[config.mk]
export PLATFORM = asap7
export DESIGN_NAME = apb2axi_32_64_flat
export DESIGN_NICKNAME = d
export VERILOG_FILES = /design/src/rtl/apb2axi_32_64_if.sv /design/src/rtl/apb2axi_32_64.sv /design/src/flat_wrapper.sv
export SDC_FILE = /design/constraint.sdc
export NUM_CORES = 1
export LEC_CHECK = 0
export BUFFER_PORTS_ARGS = -buffer_cell BUFx4_ASAP7_75t_R
export CORE_UTILIZATION = 35
export CORNER = TC
export CTS_CLUSTER_SIZE = 8
export DETAILED_ROUTE_END_ITERATION = 6
export GPL_TIMING_DRIVEN = 0
export PLACE_DENSITY_LB_ADDON = 0.25
export SLEW_MARGIN = 40
export SYNTH_ARGS = -nofsm -noshare
export SYNTH_HDL_FRONTEND = slang
export SYNTH_SLANG_ARGS = --single-unit
[constraint.sdc]
# times in ps, capacitances in fF
create_clock -name clk_i -period 290 [get_ports clk_i]
set_input_delay 43.5 -clock clk_i [delete_from_list [all_inputs] [get_ports clk_i]]
set_output_delay 43.5 -clock clk_i [all_outputs]
set_load 1 [all_outputs]
[src/rtl/apb2axi_32_64_if.sv]
// AXI4 bus bundle: one instance per master/slave link, with Master and Slave views.
interface AXI_BUS #(
   parameter int unsigned AXI_ADDR_WIDTH = 64,
   parameter int unsigned AXI_DATA_WIDTH = 64,
   parameter int unsigned AXI_ID_WIDTH   = 4,
   parameter int unsigned AXI_USER_WIDTH = 1
);
   localparam int unsigned AXI_STRB_WIDTH = AXI_DATA_WIDTH / 8;

   logic [AXI_ID_WIDTH-1:0]   aw_id;
   logic [AXI_ADDR_WIDTH-1:0] aw_addr;
   logic [7:0]                aw_len;
   logic [2:0]                aw_size;
   logic [1:0]                aw_burst;
   logic                      aw_lock;
   logic [3:0]                aw_cache;
   logic [2:0]                aw_prot;
   logic [3:0]                aw_qos;
   logic [3:0]                aw_region;
   logic [AXI_USER_WIDTH-1:0] aw_user;
   logic                      aw_valid;
   logic                      aw_ready;

   logic [AXI_DATA_WIDTH-1:0] w_data;
   logic [AXI_STRB_WIDTH-1:0] w_strb;
   logic                      w_last;
   logic [AXI_USER_WIDTH-1:0] w_user;
   logic                      w_valid;
   logic                      w_ready;

   logic [AXI_ID_WIDTH-1:0]   b_id;
   logic [1:0]                b_resp;
   logic [AXI_USER_WIDTH-1:0] b_user;
   logic                      b_valid;
   logic                      b_ready;

   logic [AXI_ID_WIDTH-1:0]   ar_id;
   logic [AXI_ADDR_WIDTH-1:0] ar_addr;
   logic [7:0]                ar_len;
   logic [2:0]                ar_size;
   logic [1:0]                ar_burst;
   logic                      ar_lock;
   logic [3:0]                ar_cache;
   logic [2:0]                ar_prot;
   logic [3:0]                ar_qos;
   logic [3:0]                ar_region;
   logic [AXI_USER_WIDTH-1:0] ar_user;
   logic                      ar_valid;
   logic                      ar_ready;

   logic [AXI_ID_WIDTH-1:0]   r_id;
   logic [AXI_DATA_WIDTH-1:0] r_data;
   logic [1:0]                r_resp;
   logic                      r_last;
   logic [AXI_USER_WIDTH-1:0] r_user;
   logic                      r_valid;
   logic                      r_ready;

   modport Master (
      output aw_id, aw_addr, aw_len, aw_size, aw_burst, aw_lock, aw_cache, aw_prot,
             aw_qos, aw_region, aw_user, aw_valid,
      input  aw_ready,
      output w_data, w_strb, w_last, w_user, w_valid,
      input  w_ready,
      input  b_id, b_resp, b_user, b_valid,
      output b_ready,
      output ar_id, ar_addr, ar_len, ar_size, ar_burst, ar_lock, ar_cache, ar_prot,
             ar_qos, ar_region, ar_user, ar_valid,
      input  ar_ready,
      input  r_id, r_data, r_resp, r_last, r_user, r_valid,
      output r_ready
   );

   modport Slave (
      input  aw_id, aw_addr, aw_len, aw_size, aw_burst, aw_lock, aw_cache, aw_prot,
             aw_qos, aw_region, aw_user, aw_valid,
      output aw_ready,
      input  w_data, w_strb, w_last, w_user, w_valid,
      output w_ready,
      output b_id, b_resp, b_user, b_valid,
      input  b_ready,
      input  ar_id, ar_addr, ar_len, ar_size, ar_burst, ar_lock, ar_cache, ar_prot,
             ar_qos, ar_region, ar_user, ar_valid,
      output ar_ready,
      output r_id, r_data, r_resp, r_last, r_user, r_valid,
      input  r_ready
   );
endinterface

[src/rtl/apb2axi_32_64.sv]
// APB completer that issues one single-beat AXI4 transaction per APB transfer,
// with a bounded-latency timeout and a drain phase for late responses.
module apb2axi_32_64 #(
   parameter int unsigned                AxiAddrWidth  = 64,
   parameter int unsigned                AxiDataWidth  = 64,
   parameter int unsigned                AxiIdWidth    = 4,
   parameter int unsigned                AxiUserWidth  = 1,
   parameter int unsigned                ApbAddrWidth  = 32,
   parameter logic [AxiIdWidth-1:0]      AxiId         = '0,
   parameter logic [AxiAddrWidth-1:0]    AddrOffset    = '0,
   parameter int unsigned                TimeoutCycles = 256
) (
   input  logic                    clk_i,
   input  logic                    rst_ni,
   input  logic                    PSEL,
   input  logic                    PENABLE,
   input  logic                    PWRITE,
   input  logic [ApbAddrWidth-1:0] PADDR,
   input  logic [31:0]             PWDATA,
   output logic [31:0]             PRDATA,
   output logic                    PREADY,
   output logic                    PSLVERR,
   AXI_BUS.Master                  axi
);

   if (AxiDataWidth != 64) begin : g_bad_data_width
      $error("apb2axi_32_64: only AxiDataWidth = 64 is supported");
   end
   if (AxiAddrWidth < ApbAddrWidth) begin : g_bad_addr_width
      $error("apb2axi_32_64: AxiAddrWidth must be >= ApbAddrWidth");
   end

   typedef enum logic [2:0] {IDLE, WR_REQ, WR_RESP, RD_REQ, RD_RESP, DONE, DRAIN} state_t;

   state_t                  state;
   logic [15:0]             cnt;
   logic                    write_q;
   logic                    lane_q;
   logic                    timed_out;
   logic                    aw_done;
   logic                    w_done;
   logic [AxiAddrWidth-1:0] ax_addr_q;
   logic [63:0]             w_data_q;
   logic [7:0]              w_strb_q;
   logic                    aw_valid_q;
   logic                    w_valid_q;
   logic                    ar_valid_q;
   logic                    b_ready_q;
   logic                    r_ready_q;
   logic                    pready_q;
   logic                    pslverr_q;
   logic [31:0]             prdata_q;

   logic aw_hs, w_hs, ar_hs, b_hs, r_hs;
   logic waiting, progress, expired;

   assign aw_hs = aw_valid_q & axi.aw_ready;
   assign w_hs  = w_valid_q  & axi.w_ready;
   assign ar_hs = ar_valid_q & axi.ar_ready;
   assign b_hs  = b_ready_q  & axi.b_valid;
   assign r_hs  = r_ready_q  & axi.r_valid;

   assign waiting = (state == WR_REQ) || (state == WR_RESP) ||
                    (state == RD_REQ) || (state == RD_RESP);
   assign expired = (TimeoutCycles != 0) && (cnt == 16'(TimeoutCycles));

   always_comb begin
      progress = 1'b0;
      case (state)
         WR_REQ:  progress = (aw_done | aw_hs) & (w_done | w_hs);
         WR_RESP: progress = b_hs;
         RD_REQ:  progress = ar_hs;
         RD_RESP: progress = r_hs;
         default: progress = 1'b0;
      endcase
   end

   always_ff @(posedge clk_i or negedge rst_ni) begin
      if (!rst_ni) begin
         state      <= IDLE;
         cnt        <= '0;
         write_q    <= 1'b0;
         lane_q     <= 1'b0;
         timed_out  <= 1'b0;
         aw_done    <= 1'b0;
         w_done     <= 1'b0;
         ax_addr_q  <= '0;
         w_data_q   <= '0;
         w_strb_q   <= '0;
         aw_valid_q <= 1'b0;
         w_valid_q  <= 1'b0;
         ar_valid_q <= 1'b0;
         b_ready_q  <= 1'b0;
         r_ready_q  <= 1'b0;
         pready_q   <= 1'b0;
         pslverr_q  <= 1'b0;
         prdata_q   <= '0;
      end else begin
         // Request valids retire on their own handshake in every state, so a
         // request still pending at timeout completes during DONE/DRAIN.
         if (aw_hs) aw_valid_q <= 1'b0;
         if (w_hs)  w_valid_q  <= 1'b0;
         if (ar_hs) ar_valid_q <= 1'b0;
         if (aw_hs) aw_done    <= 1'b1;
         if (w_hs)  w_done     <= 1'b1;
         if (waiting) cnt <= cnt + 16'd1;

         case (state)
            IDLE: begin
               if (PSEL && PENABLE) begin
                  cnt       <= '0;
                  timed_out <= 1'b0;
                  aw_done   <= 1'b0;
                  w_done    <= 1'b0;
                  ax_addr_q <= AxiAddrWidth'(PADDR) + AddrOffset;
                  lane_q    <= PADDR[2];
                  write_q   <= PWRITE;
                  if (PWRITE) begin
                     w_data_q   <= PADDR[2] ? {PWDATA, 32'h0} : {32'h0, PWDATA};
                     w_strb_q   <= PADDR[2] ? 8'hF0 : 8'h0F;
                     aw_valid_q <= 1'b1;
                     w_valid_q  <= 1'b1;
                     state      <= WR_REQ;
                  end else begin
                     ar_valid_q <= 1'b1;
                     state      <= RD_REQ;
                  end
               end
            end
            WR_REQ: begin
               if (progress) begin
                  b_ready_q <= 1'b1;
                  state     <= WR_RESP;
               end
            end
            WR_RESP: begin
               if (b_hs) begin
                  b_ready_q <= 1'b0;
                  pslverr_q <= axi.b_resp[1];
                  pready_q  <= 1'b1;
                  state     <= DONE;
               end
            end
            RD_REQ: begin
               if (progress) begin
                  r_ready_q <= 1'b1;
                  state     <= RD_RESP;
               end
            end
            RD_RESP: begin
               if (r_hs) begin
                  r_ready_q <= 1'b0;
                  prdata_q  <= lane_q ? axi.r_data[63:32] : axi.r_data[31:0];
                  pslverr_q <= axi.r_resp[1];
                  pready_q  <= 1'b1;
                  state     <= DONE;
               end
            end
            DONE: begin
               pready_q <= 1'b0;
               if (timed_out) begin
                  b_ready_q <= write_q;
                  r_ready_q <= ~write_q;
                  state     <= DRAIN;
               end else begin
                  state <= IDLE;
               end
            end
            DRAIN: begin
               if (b_hs || r_hs) begin
                  b_ready_q <= 1'b0;
                  r_ready_q <= 1'b0;
                  timed_out <= 1'b0;
                  state     <= IDLE;
               end
            end
            default: state <= IDLE;
         endcase

         // Overrides the per-state updates; a response arriving on the expiry
         // cycle counts as progress and completes normally.
         if (waiting && !progress && expired) begin
            b_ready_q <= 1'b0;
            r_ready_q <= 1'b0;
            pslverr_q <= 1'b1;
            prdata_q  <= '0;
            pready_q  <= 1'b1;
            timed_out <= 1'b1;
            state     <= DONE;
         end
      end
   end

   assign PRDATA  = prdata_q;
   assign PREADY  = pready_q;
   assign PSLVERR = pslverr_q;

   assign axi.aw_id     = AxiId;
   assign axi.aw_addr   = ax_addr_q;
   assign axi.aw_len    = '0;
   assign axi.aw_size   = 3'b010;
   assign axi.aw_burst  = 2'b01;
   assign axi.aw_lock   = 1'b0;
   assign axi.aw_cache  = '0;
   assign axi.aw_prot   = '0;
   assign axi.aw_qos    = '0;
   assign axi.aw_region = '0;
   assign axi.aw_user   = {AxiUserWidth{1'b0}};
   assign axi.aw_valid  = aw_valid_q;

   assign axi.w_data  = w_data_q;
   assign axi.w_strb  = w_strb_q;
   assign axi.w_last  = 1'b1;
   assign axi.w_user  = {AxiUserWidth{1'b0}};
   assign axi.w_valid = w_valid_q;

   assign axi.b_ready = b_ready_q;

   assign axi.ar_id     = AxiId;
   assign axi.ar_addr   = ax_addr_q;
   assign axi.ar_len    = '0;
   assign axi.ar_size   = 3'b010;
   assign axi.ar_burst  = 2'b01;
   assign axi.ar_lock   = 1'b0;
   assign axi.ar_cache  = '0;
   assign axi.ar_prot   = '0;
   assign axi.ar_qos    = '0;
   assign axi.ar_region = '0;
   assign axi.ar_user   = {AxiUserWidth{1'b0}};
   assign axi.ar_valid  = ar_valid_q;

   assign axi.r_ready = r_ready_q;

   logic unused_axi;
   assign unused_axi = ^{axi.b_id, axi.b_resp[0], axi.b_user,
                         axi.r_id, axi.r_resp[0], axi.r_last, axi.r_user};

endmodule

[src/flat_wrapper.sv]
// flat-port wrapper written by rule: the top's interface ports become plain ports
module apb2axi_32_64_flat 
#(
   parameter int unsigned                AxiAddrWidth  = 64,
   parameter int unsigned                AxiDataWidth  = 64,
   parameter int unsigned                AxiIdWidth    = 4,
   parameter int unsigned                AxiUserWidth  = 1,
   parameter int unsigned                ApbAddrWidth  = 32,
   parameter logic [AxiIdWidth-1:0]      AxiId         = '0,
   parameter logic [AxiAddrWidth-1:0]    AddrOffset    = '0,
   parameter int unsigned                TimeoutCycles = 256
)
  (clk_i, rst_ni, PSEL, PENABLE, PWRITE, PADDR, PWDATA, PRDATA, PREADY, PSLVERR, axi_aw_id, axi_aw_addr, axi_aw_len, axi_aw_size, axi_aw_burst, axi_aw_lock, axi_aw_cache, axi_aw_prot, axi_aw_qos, axi_aw_region, axi_aw_user, axi_aw_valid, axi_aw_ready, axi_w_data, axi_w_strb, axi_w_last, axi_w_user, axi_w_valid, axi_w_ready, axi_b_id, axi_b_resp, axi_b_user, axi_b_valid, axi_b_ready, axi_ar_id, axi_ar_addr, axi_ar_len, axi_ar_size, axi_ar_burst, axi_ar_lock, axi_ar_cache, axi_ar_prot, axi_ar_qos, axi_ar_region, axi_ar_user, axi_ar_valid, axi_ar_ready, axi_r_id, axi_r_data, axi_r_resp, axi_r_last, axi_r_user, axi_r_valid, axi_r_ready);
  AXI_BUS #(.AXI_ADDR_WIDTH(64), .AXI_DATA_WIDTH(64), .AXI_ID_WIDTH(4), .AXI_USER_WIDTH(1)) axi_i ();
  input  logic clk_i;
  input  logic rst_ni;
  input  logic PSEL;
  input  logic PENABLE;
  input  logic PWRITE;
  input  logic [ApbAddrWidth-1:0] PADDR;
  input  logic [31:0] PWDATA;
  output logic [31:0] PRDATA;
  output logic PREADY;
  output logic PSLVERR;
  output wire logic [$bits(axi_i.aw_id)-1:0] axi_aw_id;
  output wire logic [$bits(axi_i.aw_addr)-1:0] axi_aw_addr;
  output wire logic [$bits(axi_i.aw_len)-1:0] axi_aw_len;
  output wire logic [$bits(axi_i.aw_size)-1:0] axi_aw_size;
  output wire logic [$bits(axi_i.aw_burst)-1:0] axi_aw_burst;
  output wire logic [$bits(axi_i.aw_lock)-1:0] axi_aw_lock;
  output wire logic [$bits(axi_i.aw_cache)-1:0] axi_aw_cache;
  output wire logic [$bits(axi_i.aw_prot)-1:0] axi_aw_prot;
  output wire logic [$bits(axi_i.aw_qos)-1:0] axi_aw_qos;
  output wire logic [$bits(axi_i.aw_region)-1:0] axi_aw_region;
  output wire logic [$bits(axi_i.aw_user)-1:0] axi_aw_user;
  output wire logic [$bits(axi_i.aw_valid)-1:0] axi_aw_valid;
  input wire logic [$bits(axi_i.aw_ready)-1:0] axi_aw_ready;
  output wire logic [$bits(axi_i.w_data)-1:0] axi_w_data;
  output wire logic [$bits(axi_i.w_strb)-1:0] axi_w_strb;
  output wire logic [$bits(axi_i.w_last)-1:0] axi_w_last;
  output wire logic [$bits(axi_i.w_user)-1:0] axi_w_user;
  output wire logic [$bits(axi_i.w_valid)-1:0] axi_w_valid;
  input wire logic [$bits(axi_i.w_ready)-1:0] axi_w_ready;
  input wire logic [$bits(axi_i.b_id)-1:0] axi_b_id;
  input wire logic [$bits(axi_i.b_resp)-1:0] axi_b_resp;
  input wire logic [$bits(axi_i.b_user)-1:0] axi_b_user;
  input wire logic [$bits(axi_i.b_valid)-1:0] axi_b_valid;
  output wire logic [$bits(axi_i.b_ready)-1:0] axi_b_ready;
  output wire logic [$bits(axi_i.ar_id)-1:0] axi_ar_id;
  output wire logic [$bits(axi_i.ar_addr)-1:0] axi_ar_addr;
  output wire logic [$bits(axi_i.ar_len)-1:0] axi_ar_len;
  output wire logic [$bits(axi_i.ar_size)-1:0] axi_ar_size;
  output wire logic [$bits(axi_i.ar_burst)-1:0] axi_ar_burst;
  output wire logic [$bits(axi_i.ar_lock)-1:0] axi_ar_lock;
  output wire logic [$bits(axi_i.ar_cache)-1:0] axi_ar_cache;
  output wire logic [$bits(axi_i.ar_prot)-1:0] axi_ar_prot;
  output wire logic [$bits(axi_i.ar_qos)-1:0] axi_ar_qos;
  output wire logic [$bits(axi_i.ar_region)-1:0] axi_ar_region;
  output wire logic [$bits(axi_i.ar_user)-1:0] axi_ar_user;
  output wire logic [$bits(axi_i.ar_valid)-1:0] axi_ar_valid;
  input wire logic [$bits(axi_i.ar_ready)-1:0] axi_ar_ready;
  input wire logic [$bits(axi_i.r_id)-1:0] axi_r_id;
  input wire logic [$bits(axi_i.r_data)-1:0] axi_r_data;
  input wire logic [$bits(axi_i.r_resp)-1:0] axi_r_resp;
  input wire logic [$bits(axi_i.r_last)-1:0] axi_r_last;
  input wire logic [$bits(axi_i.r_user)-1:0] axi_r_user;
  input wire logic [$bits(axi_i.r_valid)-1:0] axi_r_valid;
  output wire logic [$bits(axi_i.r_ready)-1:0] axi_r_ready;
  assign axi_aw_id = axi_i.aw_id;
  assign axi_aw_addr = axi_i.aw_addr;
  assign axi_aw_len = axi_i.aw_len;
  assign axi_aw_size = axi_i.aw_size;
  assign axi_aw_burst = axi_i.aw_burst;
  assign axi_aw_lock = axi_i.aw_lock;
  assign axi_aw_cache = axi_i.aw_cache;
  assign axi_aw_prot = axi_i.aw_prot;
  assign axi_aw_qos = axi_i.aw_qos;
  assign axi_aw_region = axi_i.aw_region;
  assign axi_aw_user = axi_i.aw_user;
  assign axi_aw_valid = axi_i.aw_valid;
  assign axi_i.aw_ready = axi_aw_ready;
  assign axi_w_data = axi_i.w_data;
  assign axi_w_strb = axi_i.w_strb;
  assign axi_w_last = axi_i.w_last;
  assign axi_w_user = axi_i.w_user;
  assign axi_w_valid = axi_i.w_valid;
  assign axi_i.w_ready = axi_w_ready;
  assign axi_i.b_id = axi_b_id;
  assign axi_i.b_resp = axi_b_resp;
  assign axi_i.b_user = axi_b_user;
  assign axi_i.b_valid = axi_b_valid;
  assign axi_b_ready = axi_i.b_ready;
  assign axi_ar_id = axi_i.ar_id;
  assign axi_ar_addr = axi_i.ar_addr;
  assign axi_ar_len = axi_i.ar_len;
  assign axi_ar_size = axi_i.ar_size;
  assign axi_ar_burst = axi_i.ar_burst;
  assign axi_ar_lock = axi_i.ar_lock;
  assign axi_ar_cache = axi_i.ar_cache;
  assign axi_ar_prot = axi_i.ar_prot;
  assign axi_ar_qos = axi_i.ar_qos;
  assign axi_ar_region = axi_i.ar_region;
  assign axi_ar_user = axi_i.ar_user;
  assign axi_ar_valid = axi_i.ar_valid;
  assign axi_i.ar_ready = axi_ar_ready;
  assign axi_i.r_id = axi_r_id;
  assign axi_i.r_data = axi_r_data;
  assign axi_i.r_resp = axi_r_resp;
  assign axi_i.r_last = axi_r_last;
  assign axi_i.r_user = axi_r_user;
  assign axi_i.r_valid = axi_r_valid;
  assign axi_r_ready = axi_i.r_ready;
  apb2axi_32_64 #(.AxiAddrWidth(AxiAddrWidth), .AxiDataWidth(AxiDataWidth), .AxiIdWidth(AxiIdWidth), .AxiUserWidth(AxiUserWidth), .ApbAddrWidth(ApbAddrWidth), .AxiId(AxiId), .AddrOffset(AddrOffset), .TimeoutCycles(TimeoutCycles)) u_core (.clk_i(clk_i), .rst_ni(rst_ni), .PSEL(PSEL), .PENABLE(PENABLE), .PWRITE(PWRITE), .PADDR(PADDR), .PWDATA(PWDATA), .PRDATA(PRDATA), .PREADY(PREADY), .PSLVERR(PSLVERR), .axi(axi_i));
endmodule
==> results of run 1 <==
==> layout make-up <==
type / count / area share (%)
buffer: 222 / 9.400
clock buffer: 23 / 2.116
clock inverter: 9 / 0.6398
inverter: 148 / 3.264
multi-input combinational: 429 / 22.08
sequential: 160 / 30.24
tap: 140 / 2.036
tie: 294 / 6.412
timing repair buffer: 502 / 23.81
==> layer usage <==
| layer | routed length, µm | global-route usage [%] |
|---|---|---|
| M2 | 1345 | 21.13 |
| M6 | 0 | 0 |
| M3 | 1706 | 18.98 |
| M4 | 376 | 3.752 |
| M5 | 229 | 3.906 |
| M7 | 0 | 0 |
==> timing repair <==
action                     4_1_cts  5_1_grt
setup endpoints to repair      117      154
gates cloned                     4        1
pin swaps                       32       16
hold endpoints to repair       177       14
resized for setup               58       15
setup buffers                   31       13
hold buffers                   122       16
==> flip-flops by register name (all words and copies together), names as in the netlist, 2 cells and up <==
| register | count |
|---|---|
| u_core.PRDATA | 32 |
| u_core.axi.ar_addr | 32 |
| u_core.axi.w_data | 64 |
| u_core.axi.w_strb | 2 |
| u_core.cnt | 16 |
| u_core.state | 3 |
==> power groups by stage <==
stage | clock network [W] | logic [W] | registers (W)
6_report | 0.000582 | 0.000212 | 0.000408
5_1_grt | 0.000609 | 0.000225 | 0.000408
4_1_cts | 0.000589 | 0.000206 | 0.000408
3_5_place_dp | 0 | 0.000178 | 0.000418
3_3_place_gp | 0 | 0.000173 | 0.000418
2_1_floorplan | 0 | 0.0000871 | 0.000418
==> tightest hold or removal path: cells and delay by family <==
kind | cells | cell delay, ps
compound gates | 2 | 21
buf+inv | 2 | 39
==> kinds of logic (layout without fill, tap and decap cells) <==
| logic type | count (synthesis) | after routing | share of synthesized area (%) |
|---|---|---|---|
| AOI/OAI and AO/OA | 208 | 208 | 17.68 |
| xor gates and xnor gates | 8 | 8 | 1.014 |
| and+or+nand+nor | 213 | 213 | 15.41 |
| buffers and inverters | 371 | 904 | 18.43 |
| DFF | 160 | 160 | 47.41 |
| other | 2 | 294 | 0.06838 |
==> through the flow <==
stage | hold slack, ps | instance area [µm²] | TNS [ps]
4_1_cts | 0.1224 | 197.5 | -1448
6_report | 4.487 | 200.5 | -1903
3_5_place_dp | 55.59 | 177.8 | -3343
5_1_grt | 0.2374 | 200.5 | -2711
3_3_place_gp | 56.15 | 176.8 | -3323
2_1_floorplan | 22.34 | 140.8 | -869.7
==> Yosys cell counts, drive strengths merged <==
cell type / number / area (µm²)
AND2: 44 / 3.849
AND3: 111 / 9.710
AND4: 3 / 0.3062
AND5: 3 / 0.6998
AO21: 105 / 9.185
AO22: 1 / 0.1312
AO31: 2 / 0.4666
AO32: 3 / 0.3499
AOI21: 37 / 4.316
AOI22: 1 / 0.1458
BUF: 223 / 17.07
DFFASRHQN: 160 / 60.65
INV: 148 / 6.503
NAND2: 21 / 1.954
NAND3: 2 / 0.4520
NOR2: 4 / 0.3499
OA21: 6 / 0.6124
OA211: 2 / 0.2333
OA31: 2 / 0.4374
OA33: 2 / 0.2916
OAI21: 14 / 1.633
OAI22: 33 / 4.811
OR2: 8 / 0.6998
OR3: 8 / 0.6998
OR4: 5 / 0.5103
OR5: 4 / 0.4811
TIEHI: 1 / 0.04374
TIELO: 1 / 0.04374
XNOR2: 3 / 0.4957
XOR2: 5 / 0.8019
==> final timing paths <==
path	from	endpoint	slack, ps	depth (start not counted)
max in group asynchronous	rst_ni	u_core.cnt[10]	203	4
hold / removal	axi_r_data[58]	u_core.PRDATA[26]	4	4
setup reg to reg	u_core.state[0]	u_core.PRDATA[20]	-34	8
min in group asynchronous	rst_ni	u_core.axi.w_data[12]	8	4
hold reg to reg	u_core.PRDATA[3]	u_core.PRDATA[3]	55	1
setup / recovery	u_core.state[0]	u_core.PRDATA[20]	-34	8
==> metrics, run 1 <==
max_cap viols 0; failing checks setup timing; CP most frequent cell BUFx6f; die height 21.12 µm; total power 0.001202 W; detailed placement HPWL 2.762 mm; fin. max-slew vios 0; Die ar. 446.0 µm²; placed cell count 1709; Worst-path clk slew 17 ps; combinational power share 17.7%; commonest non-fill, non-tap cells in the layout BUFx2, BUFx4, TIEHIx1; vias in the first global route 10550; slew margin rel. 47.40%; vias per cell 5.837; routed length per placed instance 1.898 µm; starting density of the core 35.51%; Internal 0.0008362 W; Hold WC Path Type in2reg; total grt overflow 0; fin crit share 111.9%; GP Congestion 0.5813; RSZ-0062 raised after global routing true; syn_area_per_cell 0.1330 µm²; pin count of the biggest net entering global routing 58; CP startpoint kind register; Final setup viols 91; sequential power share 33.9%; fin nets 1927; pre-CTS setup slack -50.54 ps; Synth cell types 40; die extent in x 21.12 µm; Leak Pwr 203.3 nW; drt first pass iters 3; TritonCTS clock tree done; Antenna Nets Post-Route 0; status finished with violations; Seq/Total Area, Yosys 47.41%; CP cell instances BUFx6f > OR5x1 > NAND3x2 > OR4x1 > BUFx6f > NAND2x2 > BUFx6f > OAI22x1; DR iter-0 viols 238; Slowest Stage Delay on Critical Path 79 ps; yosys warns 1; Switching Fraction 30.44%; clock sinks 160; Worst-Margin Slew 168.3 ps; clock latency on the worst-skew pair 87 ps; Layout area overhead 56.75%; #FFs+latches synth 160; slowest stage cell, crit path DFFASRHQNx1; f_max 3082 MHz; Hold Fails Final Rpt 0; WL final 3.658 mm; Ant. Diodes 0; # fillers 1909; Root Buffer BUFx4; Top delay family on crit path simple AND/OR/NAND/NOR gates; Finished Layout Cells 1927; P per Cell Area 5995 nW/µm²; Cells after Synth 962; core area 360.3 µm²; first-pass GRT wire length 5.584 mm; Post-Route Utilization 55.67%; area of the multi-input gates 44.28 µm²; Setup crit end kind register; synthesized cell area 127.9 µm²; DRC errors left 0; DR vias 11250; fin worst setup slack -34.46 ps; Reg area 60.65 µm²; Worst Path Required 351 ps; gr usage total 9.710%; Clk network pwr share 48.4%; Clock Path Buffers 2; H-tree levels 4; VDD IR max 3801 µV; IO Port Bufs 313; row count 70; CP Max Fanout 6; io pins 462; Worst Path Arrival 385 ps; Net Sw Power 0.0003660 W; Tmin final 324.5 ps; TritonCTS buffer count 17; commonest non-fill, non-tap cell in the layout BUFx2; Final Skew 6.774 ps; Setup CP Type reg2reg; ratio of cells with drive above 1 in the final layout 47.34%; Buf/Inv on CP 3
No activity file was read; power rests on OpenSTA's default activity.
==> run 2, diff against run 1 <==
--- a/config.mk
+++ b/config.mk
@@ -7,4 +7,5 @@
 export LEC_CHECK = 0
 export BUFFER_PORTS_ARGS = -buffer_cell BUFx4_ASAP7_75t_R
+export CAP_MARGIN = 15
 export CORE_UTILIZATION = 35
 export CORNER = TC
==> constraint.sdc (replaced) <==
# times in ps, capacitances in fF
create_clock -name clk_i -period 290 [get_ports clk_i]
set_input_delay 58 -clock clk_i [delete_from_list [all_inputs] [get_ports clk_i]]
set_output_delay 58 -clock clk_i [all_outputs]
set_load 1 [all_outputs]
==> run 2 against run 1 <==
- the run still ends with setup timing unresolved
- first-iteration DRC count is 5.5% lower
- non-clock buffer count is 101 lower
- clock skew hardly changed
- maximum frequency hardly changed
- cell area is 3.7% lower
- via count is 4.0% lower
- clock power hardly changed
- sequential power hardly changed
- combinational power is 11% lower
- utilization is 2.0 points lower
- sequential share of layout area is 1.2 points higher
- worst hold slack hardly changed
==> metrics, run 2 (synthesis gave the netlist of run 1 again) <==
fin. max-slew vios 0 (unchanged); Setup CP Type reg2reg; Slowest Stage Delay on Critical Path 79 ps (about the same); CP most frequent cell BUFx6f; DR iter-0 viols 225 (-5.5%); Hold Path End u_core.PSLVERR; total power 0.001178 W (-2.0%); starting density of the core 35.51% (unchanged); Antenna Nets Post-Route 0 (unchanged); worst r2r dst u_core.PRDATA[27]; ratio of cells with drive above 1 in the final layout 44.25% (-3.1 points); status finished with violations; max reg flops 64 (unchanged); routed length per placed instance 1.962 µm (+3.3%); routed wl M4 386 µm (+2.7%); Fin Setup TNS -1947 ps (-43.95 ps); DRC errors left 0 (unchanged); TritonCTS clock tree done; Leak Pwr 196.5 nW (-3.4%); Internal 0.0008190 W (-2.1%); r2r setup slk -35 ps (about the same); Hold Path Origin axi_b_resp[1]; io pins 462 (unchanged); drt first pass iters 3 (unchanged); slowest stage cell, crit path DFFASRHQNx1; IO Port Bufs 313 (unchanged); vias per cell 5.916 (+1.4%); commonest non-fill, non-tap cells in the layout BUFx4, BUFx2, TIEHIx1; Setup crit end kind register; R2R cell count 8 (unchanged); Root Buffer BUFx4; hold path cells 3 (-1); Worst-path clk slew 16 ps (about the same); first-pass GRT wire length 5.400 mm (-3.3%); VDD IR max 3810 µV (+0.23%); core area 360.3 µm² (unchanged); RSZ-0062 raised after global routing true; GP Congestion 0.5813 (unchanged); Net Sw Power 0.0003587 W (-2.0%); DR vias 10800 (-4.0%); WHS 4.479 ps (-0.007630 ps); gr usage total 9.474% (-0.24 points); M2 wire length 1.320 mm (-1.9%); Layout area overhead 51.00%; total grt overflow 0 (unchanged); Switching Fraction 30.45% (about the same); Final Skew 6.759 ps (-0.01499 ps); clock sinks 160 (unchanged); fin crit share 112.0% (about the same); combinational power share 16.0% (-1.7 points); fin worst setup slack -34.78 ps (-0.3179 ps); max_cap viols 0 (unchanged); Reg2Reg Launch Point u_core.state[0]; CP Max Fanout 10 (+4); Ant. Diodes 0 (unchanged); Die ar. 446.0 µm² (unchanged); fin nets 1826 (-5.2%); row count 70 (unchanged); f_max 3079 MHz (about the same); Hold WC Path Type in2reg; Worst Path Arrival 386 ps (about the same); commonest non-fill, non-tap cell in the layout BUFx4; Finished Layout Cells 1826 (-5.2%); Worst-Margin Slew 138.3 ps (-30.02 ps); failing checks setup timing; Worst Path Required 351 ps (about the same); CP cell instances BUFx6f > OR5x1 > NAND3x2 > OR4x1 > BUFx6f > NAND2x2 > BUFx12f > OAI22x1; Tmin final 324.8 ps (+0.3179 ps); pin count of the biggest net entering global routing 58 (unchanged); clock latency on the worst-skew pair 87 ps (about the same); placed cell count 1709 (unchanged); Hold Fails Final Rpt 0 (unchanged); H-tree levels 4 (unchanged); Detail Route M3 WL 1.622 mm (-4.9%); pre-CTS setup slack -50.54 ps (unchanged); WL final 3.582 mm (-2.1%); Clock Path Buffers 2 (unchanged); sequential power share 34.7% (+0.8 points); die height 21.12 µm (unchanged); Clk network pwr share 49.4% (+1.0 points); detailed placement HPWL 2.762 mm (unchanged); CP startpoint kind register; P per Cell Area 6097 nW/µm² (+1.7%); Final setup viols 91 (unchanged); TritonCTS buffer count 17 (unchanged); die extent in x 21.12 µm (unchanged); slew margin rel. 56.78% (+9.4 points); vias in the first global route 9998 (-5.3%)
## run 2: changes by cell type in the layout (fill, tap and decap cells not counted)
cell,delta
BUFx2,-100
BUFx3,-1
INVx1,-1
INVx2,+1
## run 2: cell type report
class	count	area, µm²
flip-flops and latches	160	60.65
multi-input cells	429	44.28
repair buffers	401	40.37
tie cells	294	12.86
plain buffers	222	18.85
inverters	148	6.561
clock buffers	23	4.243
fillers	1934	167.1
clock inverters	9	1.283
well taps	140	4.082
## run 2: timing repair
| action | CTS | global route |
|---|---|---|
| gates cloned | 4 | 1 |
| hold buffers | 23 | 14 |
| setup endpoints to repair | 117 | 157 |
| setup buffers | 31 | 13 |
| endpoints found under the hold margin | 67 | 14 |
| gates resized for setup | 58 | 16 |
| pin swaps | 32 | 17 |
## run 2: worst max path at each step
stage	from	to	slack, ps	cells past startpoint
2_1_floorplan	u_core.state[0]	u_core.PRDATA[10]	-25	8
3_3_place_gp	u_core.state[2]	u_core.PRDATA[16]	-52	8
3_5_place_dp	u_core.state[1]	u_core.PRDATA[16]	-51	9
5_1_grt	u_core.state[0]	u_core.PRDATA[22]	-42	8
4_1_cts	u_core.state[0]	u_core.PRDATA[22]	-35	8
6_report	u_core.state[0]	u_core.PRDATA[27]	-35	8
## run 2: power by group through the flow
| stage | Sequential [W] | Combinational, W | Clock (W) |
|---|---|---|---|
| finish | 0.000408 | 0.000188 | 0.000581 |
| global route | 0.000408 | 0.000200 | 0.000609 |
| CTS | 0.000408 | 0.000183 | 0.000589 |
| detailed placement | 0.000418 | 0.000178 | 0 |
| global placement | 0.000418 | 0.000173 | 0 |
| floorplan | 0.000418 | 0.0000871 | 0 |
## run 2: worst max-delay path, delay by kind of cell (launching register included)
family	cells	cell delay (ps)
AOI/OAI and AO/OA	1	14
buffers and inverters	3	78
DFF	1	79
and+or+nand+nor	4	126
## run 2: through the flow
stage	area (µm²)	utilization [%]
detailed placement	177.8	49.34
global route	193.2	53.62
global placement	176.8	49.08
CTS	190.3	52.81
finish	193.2	53.62
floorplan	140.8	-
## run 2: layer usage
metal  GRT usage [%]  share of wire (%)  up-vias
M7                 0                  0        -
M6                 0                  0        0
M5             4.390                7.0        2
M4             4.139                 11      261
M3             17.77                 45      818
M2             20.56                 37     5653
M1                 -                  -     4068
==> run 3, diff against run 2 <==
CORE_ASPECT_RATIO = 0.7   (was default)
==> run 3 against run 2 <==
- the flow still finishes with violations (setup timing)
- non-clock buffer count is 34 lower
- sequential power about the same
- setup slack better by 2.4 ps
- utilization about the same
- critical path depth decreased by 1
- cell area down 1.0%
- via count fell by 0.61%
- global-route usage grew 0.15 points
- critical path type unchanged
- largest cell class unchanged
==> metrics, run 3 (synthesis gave the netlist of run 1 again) <==
status finished with violations; failing checks setup timing; Final setup viols 49 (-46%); TritonCTS clock tree done; CP startpoint kind register; Antenna Nets Post-Route 0 (unchanged); Worst-path clk slew 14 ps (-2 ps); area of the multi-input gates 44.32 µm² (about the same); Final Skew 7.512 ps (+0.7522 ps); vias in the first global route 10000 (+0.030%); TritonCTS buffer count 17 (unchanged); WHS 7.100 ps (+2.621 ps); Hold WC Path Type in2reg; fin nets 1792 (-1.9%); Layout area overhead 49.45%; routed length per placed instance 2.021 µm (+3.0%); Leak Pwr 192.0 nW (-2.3%); first-pass GRT wire length 5.428 mm (+0.52%); io pins 462 (unchanged); Root Buffer BUFx8; Clock Path Buffers 2 (unchanged); Die ar. 447.2 µm² (+0.27%); clock latency on the worst-skew pair 81 ps (-6 ps); # fillers 1911 (-1.2%); die height 18.00 µm (-15%); R2R cell count 7 (-1); Worst-Margin Slew 99.00 ps (-39.30 ps); Tmin final 322.4 ps (-2.403 ps); fin. max-slew vios 0 (unchanged); CP Max Fanout 8 (-2); fin worst setup slack -32.37 ps (+2.403 ps); Setup CP Type reg2reg; die extent in x 24.85 µm (+18%); GP Congestion 0.5711 (-1.8%); Worst Path Required 348 ps (-3 ps); Ant. Diodes 0 (unchanged); hold path cells 3 (unchanged); fin crit share 111.2% (-0.83 points); vias per cell 6.072 (+2.6%); row count 58 (-17%); IO Port Bufs 313 (unchanged); DR iter-0 viols 223 (-0.89%); starting density of the core 35.85% (+0.34 points); Fin Setup TNS -1179 ps (+767.8 ps); Reg area 60.65 µm² (unchanged); total grt overflow 0 (unchanged); WL final 3.573 mm (-0.25%); detailed placement HPWL 2.821 mm (+2.2%); P per Cell Area 7202 nW/µm² (+18%); Setup crit end kind register; commonest non-fill, non-tap cell in the layout BUFx4; ratio of cells with drive above 1 in the final layout 43.04% (-1.2 points); drt first pass iters 3 (unchanged); DRC errors left 0 (unchanged); DR vias 10740 (-0.61%); clock sinks 160 (unchanged); f_max 3102 MHz (+0.75%); Hold Fails Final Rpt 0 (unchanged); Worst Path Arrival 381 ps (-5 ps); commonest non-fill, non-tap cells in the layout BUFx4, BUFx2, TIEHIx1; max_cap viols 0 (unchanged); H-tree levels 4 (unchanged); gr usage total 9.620% (+0.15 points); VDD IR max 4296 µV (+13%); RSZ-0062 raised after global routing true; slew margin rel. 69.06% (+12 points); pin count of the biggest net entering global routing 55 (-5.2%); max reg flops 64 (unchanged); core area 356.9 µm² (-0.95%)
-- run 3: cell types whose count changed in the layout (fill, tap and decap cells not counted), moves of 2 or more --
| cell | previous run | this run |
|---|---|---|
| BUFx8 | 4 | 2 |
| BUFx16f | 0 | 16 |
| BUFx4f | 2 | 5 |
| BUFx12f | 10 | 3 |
| BUFx6f | 17 | 9 |
| BUFx2 | 236 | 207 |
| INVx6 | 1 | 3 |
| BUFx3 | 45 | 50 |
| INVx2 | 3 | 1 |
| BUFx10 | 17 | 3 |
| CKINVDCx6p67 | 0 | 3 |
-- run 3: through the flow --
stage / util [%] / instance area (µm²) / power (W) / worst slack [ps] / cells
final: 53.58 / 191.2 / 0.001377 / -32.37 / 1768
after CTS: 53.04 / 189.3 / 0.001385 / -29.36 / 1754
after global routing: 53.58 / 191.2 / 0.001422 / -40.17 / 1768
after floorplan: - / 140.8 / 0.0005047 / -25.43 / 1254
after detailed placement: 49.62 / 177.1 / 0.0005961 / -51.53 / 1685
after global placement: 49.35 / 176.1 / 0.0005915 / -52.69 / 1683
-- run 3: final timing paths --
check                      slack, ps                endpoint        startpoint
max                              -32          u_core.cnt[15]   u_core.state[2]
min                                7        u_core.PRDATA[1]    axi_r_data[33]
max reg2reg                      -32          u_core.cnt[15]   u_core.state[2]
min reg2reg                       55        u_core.PRDATA[4]  u_core.PRDATA[4]
max in group asynchronous        170  u_core.axi.ar_addr[18]            rst_ni
min in group asynchronous         18       u_core.PRDATA[12]            rst_ni
-- run 3: worst max-delay path: stages (launching register included) --
cell and delay (ps):
DFFASRHQNx1 71, INVx3 21, BUFx3 24, XNOR2x1 23
OR5x1 60, OR4x1 44, XOR2x2 35, AND2x2 19
-- run 3: final cells by class --
cell class / count / area share (%)
plain buffers: 220 / 9.013
multi-input cells: 429 / 23.18
inverters: 148 / 3.447
well taps: 116 / 1.769
clock buffers: 20 / 3.096
flip-flops and latches: 160 / 31.72
tie cells: 294 / 6.726
clock inverters: 12 / 1.273
repair buffers: 369 / 19.77
-- run 3: per-layer routing --
| metal | routed length, µm | part of all wire, % | up-vias | track usage, % |
|---|---|---|---|---|
| M3 | 1523 | 43 | 845 | 16.89 |
| M7 | 0 | 0 | - | 0 |
| M1 | - | - | 4000 | - |
| M5 | 304 | 8.5 | 0 | 4.939 |
| M4 | 411 | 12 | 355 | 3.805 |
| M2 | 1334 | 37 | 5536 | 22.31 |
| M6 | 0 | 0 | 0 | 0 |
-- run 3: repair_timing --
action	CTS	global route
setup buffers	30	17
gates cloned	3	0
gates resized for setup	24	17
pin swaps	26	23
hold buffers	5	0
endpoints found under the setup margin	113	93
hold endpoints to repair	56	0
-- run 3: where the power goes --
| group | internal, W | total, W | switching [W] |
|---|---|---|---|
| sequential | 0.000403 | 0.000410 | 0.00000697 |
| combinational | 0.0000991 | 0.000182 | 0.0000824 |
| clock | 0.000463 | 0.000786 | 0.000323 |
